==> config.mk <==
export PLATFORM = asap7
export DESIGN_NAME = imem_arbiter
export DESIGN_NICKNAME = d
export VERILOG_FILES = /design/src/rtl/imem_arbiter.sv
export SDC_FILE = /design/constraint.sdc
export NUM_CORES = 1
export LEC_CHECK = 0
export BUFFER_PORTS_ARGS = -buffer_cell BUFx2_ASAP7_75t_R
export CAP_MARGIN = 20
export CORE_ASPECT_RATIO = 1.1
export CORE_UTILIZATION = 30
export CORNER = TC
export DETAILED_ROUTE_END_ITERATION = 10
export GPL_TIMING_DRIVEN = 0
export SYNTH_ARGS = -nofsm -noshare
export SYNTH_HDL_FRONTEND = slang
export SYNTH_SLANG_ARGS = --single-unit
==> constraint.sdc <==
# times in ps, capacitances in fF
create_clock -name clk -period 630 [get_ports clk]
set_clock_uncertainty 10 [all_clocks]
set_input_delay 31.5 -clock clk [delete_from_list [all_inputs] [get_ports clk]]
set_output_delay 31.5 -clock clk [all_outputs]
set_load 1 [all_outputs]
==> src/rtl/imem_arbiter.sv <==
// imem_arbiter: owns the single port of the instruction memory and shares it
// between a streaming boot loader (LOAD) and the CPU fetch stage (RUN).
// The CPU is held stalled and fed NOP_WORD until a complete image has been
// written; the word count and a mod-2^32 checksum of that image are reported.
module imem_arbiter #(
  parameter int                   ADDR_W   = 11,
  parameter int                   DATA_W   = 32,
  parameter logic [DATA_W-1:0]    NOP_WORD = {DATA_W{1'b0}}
) (
  input  logic                clk,
  input  logic                rst_n,
  input  logic                ld_start,
  input  logic                ld_valid,
  output logic                ld_ready,
  input  logic [DATA_W-1:0]   ld_data,
  input  logic                ld_last,
  input  logic [ADDR_W+1:0]   cpu_pc,
  output logic [DATA_W-1:0]   cpu_instr,
  output logic                cpu_stall,
  output logic [ADDR_W-1:0]   mem_addr,
  output logic                mem_we,
  output logic [DATA_W-1:0]   mem_wdata,
  input  logic [DATA_W-1:0]   mem_rdata,
  output logic                load_done,
  output logic [ADDR_W:0]     load_count,
  output logic [DATA_W-1:0]   load_sum,
  output logic                load_ovf
);

  typedef enum logic [1:0] {
    ST_IDLE = 2'd0,
    ST_LOAD = 2'd1,
    ST_RUN  = 2'd2
  } state_e;

  localparam logic [ADDR_W-1:0] PTR_MAX  = {ADDR_W{1'b1}};
  localparam logic [ADDR_W-1:0] PTR_ONE  = {{(ADDR_W-1){1'b0}}, 1'b1};
  localparam logic [ADDR_W:0]   CNT_ONE  = {{ADDR_W{1'b0}}, 1'b1};

  state_e              state_q, state_d;
  logic [ADDR_W-1:0]   ptr_q,   ptr_d;
  logic [ADDR_W:0]     count_q, count_d;
  logic [DATA_W-1:0]   sum_q,   sum_d;
  logic                ovf_q,   ovf_d;
  logic                done_q,  done_d;

  // State and load-statistics registers; reset returns to IDLE with stats cleared.
  always_ff @(posedge clk or negedge rst_n) begin
    if (!rst_n) begin
      state_q <= ST_IDLE;
      ptr_q   <= {ADDR_W{1'b0}};
      count_q <= {(ADDR_W+1){1'b0}};
      sum_q   <= {DATA_W{1'b0}};
      ovf_q   <= 1'b0;
      done_q  <= 1'b0;
    end else begin
      state_q <= state_d;
      ptr_q   <= ptr_d;
      count_q <= count_d;
      sum_q   <= sum_d;
      ovf_q   <= ovf_d;
      done_q  <= done_d;
    end
  end

  // Next-state: start/restart a load, accept loader words, finish on last or depth limit.
  always_comb begin
    state_d = state_q;
    ptr_d   = ptr_q;
    count_d = count_q;
    sum_d   = sum_q;
    ovf_d   = ovf_q;
    done_d  = 1'b0;
    case (state_q)
      ST_IDLE, ST_RUN: begin
        if (ld_start) begin
          state_d = ST_LOAD;
          ptr_d   = {ADDR_W{1'b0}};
          count_d = {(ADDR_W+1){1'b0}};
          sum_d   = {DATA_W{1'b0}};
          ovf_d   = 1'b0;
        end else begin
          state_d = state_q;
        end
      end
      ST_LOAD: begin
        // ld_ready is always high in LOAD, so ld_valid alone means accepted.
        if (ld_valid) begin
          ptr_d   = ptr_q + PTR_ONE;
          count_d = count_q + CNT_ONE;
          sum_d   = sum_q + ld_data;
          if (ld_last || (ptr_q == PTR_MAX)) begin
            state_d = ST_RUN;
            done_d  = 1'b1;
            ovf_d   = ~ld_last;
          end else begin
            state_d = ST_LOAD;
          end
        end else begin
          state_d = ST_LOAD;
        end
      end
      default: begin
        state_d = ST_IDLE;
      end
    endcase
  end

  // Port mux: loader drives memory in LOAD, CPU fetch drives it in RUN.
  always_comb begin
    ld_ready  = 1'b0;
    mem_we    = 1'b0;
    mem_addr  = {ADDR_W{1'b0}};
    mem_wdata = ld_data;
    cpu_stall = 1'b1;
    cpu_instr = NOP_WORD;
    case (state_q)
      ST_LOAD: begin
        ld_ready = 1'b1;
        mem_we   = ld_valid;
        mem_addr = ptr_q;
      end
      ST_RUN: begin
        cpu_stall = 1'b0;
        mem_addr  = cpu_pc[ADDR_W+1:2];
        cpu_instr = mem_rdata;
      end
      default: begin
        mem_addr = {ADDR_W{1'b0}};
      end
    endcase
  end

  assign load_done  = done_q;
  assign load_count = count_q;
  assign load_sum   = sum_q;
  assign load_ovf   = ovf_q;

endmodule

[After elaboration in Yosys (flattened, before gate mapping)]
Cells that the tools add are included.
Widths: inputs -> output; s select.
Storage, ports and cells
  register bits: 59
  input port bits: 82
  output and inout port bits: 124
Operators by class
  $add $sub $neg: 3
  eq/ne operators: 6
  multiplexer cells: 25
  bitwise operators: 1
  reduce and logical (&&, ||, !) cells: 6
Operator list (count)
  $mux 32: 3
  $pmux 32 s2: 1
  $pmux 11 s2: 2
  $add 32x32->32: 1
  $mux 12: 2
  $pmux 12 s2: 1
  $mux 11: 2
  $add 12x1->12 const B: 1
  $add 11x1->11 const B: 1
  $eq 11x11->1 const B: 1
  $mux 1: 9
  $mux 2: 3
  $ne 2x2->1 const B: 3
  $pmux 2 s2: 1
  $reduce_and 4->1: 1
  $reduce_and 3->1: 1
  $eq 2x1->1 const B: 1
  $eq 2x2->1 const B: 1
  $logic_not 2->1: 1
  $pmux 1 s2: 1
  $reduce_bool 2->1: 1
  $reduce_or 2->1: 1
  $logic_or 1x1->1: 1
  $not 1->1: 1

[Longest topological paths before layout]
Gate-level depths: netlist of run 1.
  depth in word-level cells: 5
  mapped depth: 13

[Worst setup path before layout of run 1]
Ideal clock, no wire load.
  path type: register to register
  from: reg sum_q[0], in the netlist load_sum[0]
  to: reg sum_q[28], in the netlist load_sum[28]
  library setup time: 25.3 ps
  arrival: 401.8 ps
  required time: 594.7 ps
  slack: 192.9 ps
  cell stages (with the launch flop): 14
  buffers on the path: 0
  clock period less this slack: 437.1 ps
  cell sequence: DFFASRHQNx1 > INVx2 > AND2x2 > FAx1 > INVx1 > OA211x2 > OA31x2 > OR2x2 > AO21x2 > AO221x1 > AO221x1 > XNOR2x1 > OA211x2 > AOI21x1
On the way
  word-level cells in the longest chain between the ends: 3
Ends and longest elaborated chain
  start: declaration: line 43  | logic [DATA_W-1:0] sum_q, sum_d;
  start signal: assignment: line 53  | sum_q <= {DATA_W{1'b0}};
  start signal: assignment: line 60  | sum_q <= sum_d;
  $add 32x32->32: line 91  | sum_d = sum_q + ld_data;
  $mux 32: line 88  | if (ld_valid) begin
  $pmux 32 s2: line 74  | case (state_q)
No other way between the ends. The select of a mux whose other input is x is not followed.
A chain may end at the register's enable or synchronous reset.

[Worst setup path after layout of run 1]
Ends and elaborated chain as after synthesis.

==> results.yml, run 1 <==
clock_network:
  cts.clk_slew.worst_paths_ps: 23
  cts_max_level: 3
  clock-sinks: 59
  insertion_delay_ps: 64
  tritoncts: "built"
  cts_root_buf: "BUFx4"
  clk_path_buf_depth: 2
  ctsResizeCount: 0
  cts_buffers: 9
worst_hold_path:
  min_path_type: "primary input to register"
yosys:
  synth-xor-area-share_pct: 10.7
  seq_area_frac_synth_pct: 27.3
  avgSynthCellArea_um2: 0.122
  yosysWarnings: 1
  synthAdderAreaFrac_pct: 2.01
  synth_comb_area_leader: "compound AO/OA/AOI/OAI gates"
  synth_compound_area_share_pct: 26.6
  ys_ff_latch: 59
  synth_cells: 670
  syn-cell-area_um2: 81.9
  ys_types: 42
  synthSimpleGateAreaFrac_pct: 24.1
route:
  vias: 7186
  vias_per_cell: 6.62
  route.detailed.drc: 0
  ant_nets: 0
  drtIter0Drc: 136
  wl_um: 2290
  post_drt_wl_per_cell_um: 2.11
  drt_pass1_iterations: 4
cells_and_area:
  seqCellArea_um2: 22.4
  multi_input_area_um2: 51.9
  layout.nets: 1038
  final_common_cell: "BUFx2"
  syn2layout_area_growth_pct: 29.5
  drive_gt1_share_pct: 50.8
  layout_common_cells: "BUFx2, AO21x1, AND3x1"
  fill_cells: 1494
  antenna_cells: 0
worst_setup_path:
  cp-end-kind: "register"
  setup.worst_path.class: "register to register"
  start_kind: "register"
  cp.required_ps: 667
  worstPathArrival_ps: 497
  path_max_fanout: 4
floorplanning:
  pin_count: 206
  die-area_um2: 343
  fp.dieW_um: 17.8
  rows: 63
  fp.dieH_um: 19.3
  initial_core_util_pct: 30.6
  core_um2: 267
timing:
  max_clock_freq_mhz: 2180
  setup_viol: 0
  finalCritPeriodShare_pct: 72.9
  final-max-slew-violation-count: 0
  postLayoutSetupSlackWorst_ps: 171
  fin_crit_ps: 459
  worstMarginPinSlew_ps: 77.3
  hold_slack_ps: 6.06
  finalSetupTns_ps: 0
  rsz0062_at_grt: "no"
  hold_viol: 0
  relSlewSlack_pct: 75.8
grt:
  grt_max_degree: 60
  grt-ovfl-total: 0
  first_global_vias: 6828
  grt_usage_pct: 7.93
  grt_pass1_wl_um: 3480
placement:
  dp_hpwl_um: 1830
  place.gp.congestion: 0.586
  port_buffers: 203
  pre_cts_slack_ps: 168
power_and_ir_drop:
  p_per_area_mw_per_mm2: 7920
  peakVddDrop_mv: 2.10
  p_leak_nw: 84.3
run_status:
  status: "finished, final reports clean"
job:
  max_cap_viol_count: 0
-- kinds of logic (layout without fill, tap and decap cells) --
logic type | after synthesis | in the layout
AOI/OAI and AO/OA | 196 | 196
xor gates and xnor gates | 54 | 54
adders and majority gates | 12 | 12
buffers and inverters | 131 | 362
DFF | 59 | 59
other | 1 | 59
and+or+nand+nor | 217 | 217
-- worst paths after layout --
path                       cells past startpoint           from            end  slack [ps]
hold / removal                                 3       ld_valid    load_sum[3]           6
min in group asynchronous                      5          rst_n   load_sum[29]          11
max in group asynchronous                      6          rst_n       ptr_q[8]         540
setup reg to reg                              13    load_sum[0]   load_sum[28]         171
setup / recovery                              13    load_sum[0]   load_sum[28]         171
hold reg to reg                                1  load_count[6]  load_count[6]          50
-- cell usage after synthesis (all sizes together) --
library cell	count	area [µm²]
OA21	18	1.84
AOI211	1	0.175
OAI22	1	0.146
AO222	1	0.175
OAI21	30	3.50
AND2	56	4.90
AOI21	4	0.467
OA22	1	0.146
OR4	2	0.204
AND4	6	0.627
OA211	21	2.45
AND3	73	6.39
OR2	21	1.84
XOR2	16	2.57
MAJ	11	1.44
OR5	1	0.117
OR3	19	1.66
AO221	9	1.31
AO32	8	0.933
AO21	78	6.84
TIEHI	1	0.0437
NOR2	7	0.612
BUF	55	4.01
OA221	1	0.233
NAND3	5	0.802
AO211	2	0.467
AND5	2	0.233
OA31	3	0.656
FA	1	0.204
AO31	1	0.233
NAND2	23	2.01
XNOR2	38	6.20
AO22	17	2.26
INV	76	3.56
NOR3	2	0.321
DFFASRHQN	59	22.4
-- critical path, stage by stage (launching register included) --
cell and delay (ps):
DFFASRHQNx1 65, INVx2 15, AND2x2 24, FAx1 27, INVx1 19, OA211x2 46
OA31x2 26, OR2x2 28, AO21x2 30, AO221x1 39, AO221x1 38, XNOR2x1 26
OA211x2 35, AOI21x1 13
-- through the flow --
step	instances	utilization, %	instance area, µm²	power (mW)
global route	1085	39.7	106	0.879
global placement	1057	38.5	103	0.749
detailed placement	1057	38.5	103	0.751
finish	1085	39.7	106	0.840
CTS	1078	39.3	105	0.843
floorplan	728	-	84.5	0.626
-- layout make-up --
class                   instances  share of cell area, %
tie cells                      59                   2.43
well taps                     126                   3.46
inverters                      76                   3.35
clock inverters                 3                  0.220
repair buffers                216                   15.3
clock buffers                  12                   1.42
plain buffers                  55                   3.78
flip-flops and latches         59                   21.1
multi-input cells             479                   49.0
-- layer usage --
layer  wire length (µm)  vias to the layer above  part of all wire, %  track usage [%]
M7                    0                        -                    0                0
M2                  897                     3850                   39             17.6
M6                    0                        0                    0                0
M3                 1080                      383                   47             16.0
M4                  169                      155                  7.4             2.72
M5                  142                        0                  6.2             2.34
M1                    -                     2798                    -                -
-- power breakdown --
| group | leakage [nW] | internal [mW] | switching (mW) |
|---|---|---|---|
| Combinational | 73.0 | 0.290 | 0.285 |
| Sequential | 9.11 | 0.134 | 0.0398 |
| Clock | 2.18 | 0.0461 | 0.0451 |
-- registers in the layout, indices dropped and copies added (netlist names) --
name and flops:
ptr_q 11, load_sum 32, load_done 1, state_q 2, load_ovf 1, load_count 12
-- repair_timing --
item | 4_1_cts | 5_1_grt
endpoints found under the hold margin | 10 | 16
hold buffers | 6 | 5
setup buffers | 0 | 0
setup endpoints to repair | 0 | 0
Note: power is estimated with default switching activity, not from simulation.
==> run 2: changes to the inputs <==
==> constraint.sdc (replaced) <==
# times in ps, capacitances in fF
create_clock -name clk -period 465 [get_ports clk]
set_clock_uncertainty 10 [all_clocks]
set_input_delay 23.25 -clock clk [delete_from_list [all_inputs] [get_ports clk]]
set_output_delay 23.25 -clock clk [all_outputs]
set_load 1 [all_outputs]
==> run 2 against run 1 <==
Against the previous run:
- power up 36%
- critical endpoint unchanged
- non-clock buffer count up 8
- core utilization up 0.23 points
==> results.yml, run 2 (synthesis results as in run 1) <==
run_status:
  status: "finished, final reports clean"
timing:
  worstMarginPinSlew_ps: 78.5
  final-max-slew-violation-count: 0
  finalCritPeriodShare_pct: 97.7
  fin_crit_ps: 454
  setup_viol: 0
  hold_slack_ps: 3.00
  relSlewSlack_pct: 75.5
  hold_viol: 0
  max_clock_freq_mhz: 2200
  postLayoutSetupSlackWorst_ps: 10.6
floorplanning:
  initial_core_util_pct: 30.6
  fp.dieW_um: 17.8
  pin_count: 206
  fp.dieH_um: 19.3
  rows: 63
  core_um2: 267
  die-area_um2: 343
placement:
  port_buffers: 203
  dpl_cell_area_um2: 103
  dp_hpwl_um: 1830
  place.gp.congestion: 0.586
  pre_cts_slack_ps: 3.18
cells_and_area:
  fill_cells: 1492
  largest_register_ff_count: 32
  final_util_pct: 39.9
  drive_gt1_share_pct: 51.2
  seqCellArea_um2: 22.4
  syn2layout_area_growth_pct: 30.2
  antenna_cells: 0
  finalInstanceArea_um2: 107
  layout.nets: 1046
  layout_common_cells: "BUFx2, AO21x1, AND3x1"
  final_common_cell: "BUFx2"
  multi_input_area_um2: 51.9
power_and_ir_drop:
  peakVddDrop_mv: 2.84
  p_leak_nw: 85.0
  p_per_area_mw_per_mm2: 10700
grt:
  grt-ovfl-total: 0
  first_global_vias: 6851
  grt_max_degree: 60
  grt_pass1_wl_um: 3500
  grt_usage_pct: 7.97
worst_setup_path:
  max_stage_delay_ps: 65
  start_kind: "register"
  path_max_fanout: 4
  worstPathArrival_ps: 492
  setup.worst_path.class: "register to register"
  cp.required_ps: 502
  slowest_stage: "DFFASRHQNx1"
  cp-end-kind: "register"
  path_cells: "INVx2 -> AND2x2 -> FAx1 -> INVx1 -> OA211x2 -> OA31x2 -> OR2x2 -> AO21x2 -> AO221x1 -> AO221x1 -> XNOR2x1 -> OA211x2 -> AOI21x1"
clock_network:
  cts_max_level: 3
  clock-sinks: 59
  insertion_delay_ps: 64
  cts_buffers: 9
  tritoncts: "built"
  clk_path_buf_depth: 2
  cts_root_buf: "BUFx4"
  cts.clk_slew.worst_paths_ps: 23
worst_hold_path:
  min_path_type: "primary input to asynchronous set/reset pin"
route:
  vias_per_cell: 6.63
  route.detailed.drc: 0
  drt_pass1_iterations: 4
  post_drt_wl_per_cell_um: 2.11
  ant_nets: 0
  vias: 7247
  drtIter0Drc: 126
  wl_um: 2300
job:
  max_cap_viol_count: 0
[run 2: cell types whose count changed in the layout (fill, tap and decap cells not counted)]
cell,delta
BUFx3,+2
BUFx2,+6
[run 2: repair_timing]
action | 4_1_cts | 5_1_grt
setup buffers | 0 | 2
endpoints found under the hold margin | 14 | 23
hold buffers | 12 | 5
endpoints found under the setup margin | 0 | 2
gates resized for setup | 0 | 0
[run 2: cell type report]
type	instances	area share, %
Buffer	55	3.76
Clock buffer	12	1.41
Clock inverter	3	0.219
Inverter	76	3.34
Multi-Input combinational cell	479	48.7
Sequential cell	59	21.0
Tap cell	126	3.44
Tie cell	59	2.42
Timing Repair Buffer	224	15.7
[run 2: through the flow]
step / std cells / total power [mW] / setup TNS [ps]
global route: 1093 / 1.20 / -1.44
finish: 1093 / 1.14 / 0
floorplan: 728 / 0.849 / 0
detailed placement: 1057 / 1.02 / 0
global placement: 1057 / 1.01 / 0
CTS: 1084 / 1.14 / 0
[run 2: final timing paths]
kind / start / endpoint / slack, ps / depth (start not counted)
max: load_sum[0] / load_sum[28] / 11 / 13
min: rst_n / load_sum[29] / 3 / 5
max reg2reg: load_sum[0] / load_sum[28] / 11 / 13
min reg2reg: load_count[6] / load_count[6] / 50 / 1
max in group asynchronous: rst_n / ptr_q[8] / 382 / 6
min in group clk: ld_data[20] / load_sum[20] / 4 / 4
[run 2: critical path, delay by kind of cell, from the launching register on]
kind | cells | cell delay (ps)
simple gates | 2 | 53
flops | 1 | 65
compound gates | 7 | 219
fa+ha+maj | 1 | 29
xor+xnor | 1 | 26
buf+inv | 2 | 35
[run 2: power breakdown]
part | internal, mW | switching (mW)
logic | 0.396 | 0.386
registers | 0.182 | 0.0538
clock network | 0.0624 | 0.0608
[run 2: layer usage]
metal,part of all wire (%),track usage [%],wire length (µm),vias up
M1,-,-,-,2813
M2,39,17.8,905,3899
M3,47,16.0,1080,381
M4,7.5,2.69,172,154
M5,6.2,2.34,143,0
M6,0,0,0,0
M7,0,0,0,-
==> run 3: changes to the inputs <==
--- a/config.mk
+++ b/config.mk
@@ -12,6 +12,7 @@
 export CORNER = TC
 export DETAILED_ROUTE_END_ITERATION = 10
 export GPL_TIMING_DRIVEN = 0
+export PLACE_DENSITY = 0.65
 export SYNTH_ARGS = -nofsm -noshare
 export SYNTH_HDL_FRONTEND = slang
 export SYNTH_SLANG_ARGS = --single-unit
==> run 3 against run 2 <==
Against the previous run:
- final area about the same
- first-iteration DRC count increased by 29%
- wire length rose by 0.74%
- global-route usage barely moved
- setup slack improved by 3.7 ps
- sequential cell count did not move
- sequential power about the same
- highest routed layer unchanged
- register-to-register slack improved by 4 ps
- non-clock buffer count is 2 lower
- critical path type unchanged
- power grew 0.57%
- largest power group unchanged
==> results.yml, run 3 (synthesis results as in run 1) <==
timing:
  max_clock_freq_mhz: 2220
  worstMarginPinSlew_ps: 77.5
  hold_viol: 0
  setup_viol: 0
  relSlewSlack_pct: 75.8
  hold_slack_ps: 3.17
  postLayoutSetupSlackWorst_ps: 14.3
  final-max-slew-violation-count: 0
  finalCritPeriodShare_pct: 96.9
  fin_crit_ps: 451
cells_and_area:
  stdcell_count: 1092
  drive_gt1_share_pct: 51.1
  layout_common_cells: "BUFx2, AO21x1, AND3x1"
  largest_register_ff_count: 32
  final_util_pct: 39.9
  antenna_cells: 0
  final_common_cell: "BUFx2"
  syn2layout_area_growth_pct: 30.2
  layout.nets: 1044
floorplanning:
  rows: 63
  core_um2: 267
  die-area_um2: 343
  fp.dieH_um: 19.3
  pin_count: 206
  initial_core_util_pct: 30.6
  fp.dieW_um: 17.8
worst_hold_path:
  min_path_type: "primary input to register"
  worstHoldStart: "ld_data[24]"
  min_to: "load_sum[24]"
  min_path_cells: 4
grt:
  grt_max_degree: 60
  first_global_vias: 6938
  grt_usage_pct: 7.99
  grt_pass1_wl_um: 3520
  grt-ovfl-total: 0
worst_setup_path:
  worstPathArrival_ps: 487
  rr_endpoint: "load_sum[28]"
  cp-end-kind: "register"
  reg2regPathDepth: 13
  setup.worst_path.class: "register to register"
  start_kind: "register"
  path_max_fanout: 4
  r2r_start: "load_sum[0]"
  r2r_slack_ps: 14
  cp.required_ps: 501
placement:
  port_buffers: 203
  dp_hpwl_um: 1850
  pre_cts_slack_ps: 6.30
  dp.cells: 1057
  place.gp.congestion: 0.592
clock_network:
  tritoncts: "built"
  insertion_delay_ps: 63
  cts_buffers: 9
  clock-sinks: 59
  cts_max_level: 3
  cts.clk_slew.worst_paths_ps: 23
  clk_path_buf_depth: 2
  cts_root_buf: "BUFx4"
route:
  vias_per_cell: 6.70
  ant_nets: 0
  drtIter0Drc: 163
  post_drt_wl_per_cell_um: 2.12
  drt_pass1_iterations: 4
  route.detailed.drc: 0
  vias: 7315
  wl_um: 2320
run_status:
  status: "finished, final reports clean"
job:
  max_cap_viol_count: 0
power_and_ir_drop:
  p_leak_nw: 85.0
  p_total_mw: 1.15
  peakVddDrop_mv: 2.91
  p_per_area_mw_per_mm2: 10800
-- run 3: cell types whose count changed in the layout (fill, tap and decap cells not counted) --
cell / delta
BUFx10: -1
BUFx2: -2
BUFx8: +2
INVx3: +1
INVx4: -1
-- run 3: repair_timing --
| item | 4_1_cts | 5_1_grt |
|---|---|---|
| setup buffers | 0 | 2 |
| hold buffers | 11 | 4 |
| endpoints found under the hold margin | 13 | 16 |
| resized for setup | 0 | 0 |
| setup endpoints to repair | 0 | 1 |
-- run 3: cell type report --
cell class              count  area [µm²]
plain buffers              55        4.01
clock buffers              13        1.65
clock inverters             3       0.219
fillers                  1451         161
inverters                  76        3.56
multi-input cells         479        51.9
flip-flops and latches     59        22.4
well taps                 126        3.67
tie cells                  59        2.58
repair buffers            222        16.7
-- run 3: power breakdown --
part,leakage (nW),switching [mW],internal [mW]
clock network,2.33,0.0603,0.0676
logic,73.5,0.388,0.395
registers,9.11,0.0538,0.182
-- run 3: metal layers --
metal,up-vias,wire length [µm],track usage [%]
M7,-,0,0
M6,0,0,0
M5,0,153,2.65
M4,152,170,2.42
M3,398,1100,16.3
M2,3957,896,17.5
M1,2808,-,-
-- run 3: metrics by stage --
| step | cell area [µm²] | TNS [ps] |
|---|---|---|
| after floorplan | 84.5 | 0 |
| after global placement | 103 | 0 |
| after detailed placement | 103 | 0 |
| after CTS | 106 | 0 |
| after global routing | 107 | -0.898 |
| final | 107 | 0 |
-- run 3: how the worst max path moves through the flow --
stage	from	end	slack, ps	cells past startpoint
after detailed placement	load_sum[0]	load_sum[28]	6	13
after floorplan	load_sum[0]	load_sum[28]	28	13
after global placement	load_sum[0]	load_sum[28]	7	13
after CTS	load_sum[0]	load_sum[28]	8	13
after global routing	load_sum[0]	load_sum[28]	-0.9	13
final	load_sum[0]	load_sum[28]	14	13
-- run 3: worst max-delay path, cell delays in order, from the launching register on --
cell,delay (ps)
DFFASRHQNx1,65
INVx2,14
AND2x2,25
FAx1,27
INVx1,19
OA211x2,44
OA31x2,26
OR2x2,28
AO21x2,31
AO221x1,35
AO221x1,36
XNOR2x1,25
OA211x2,35
AOI21x1,13
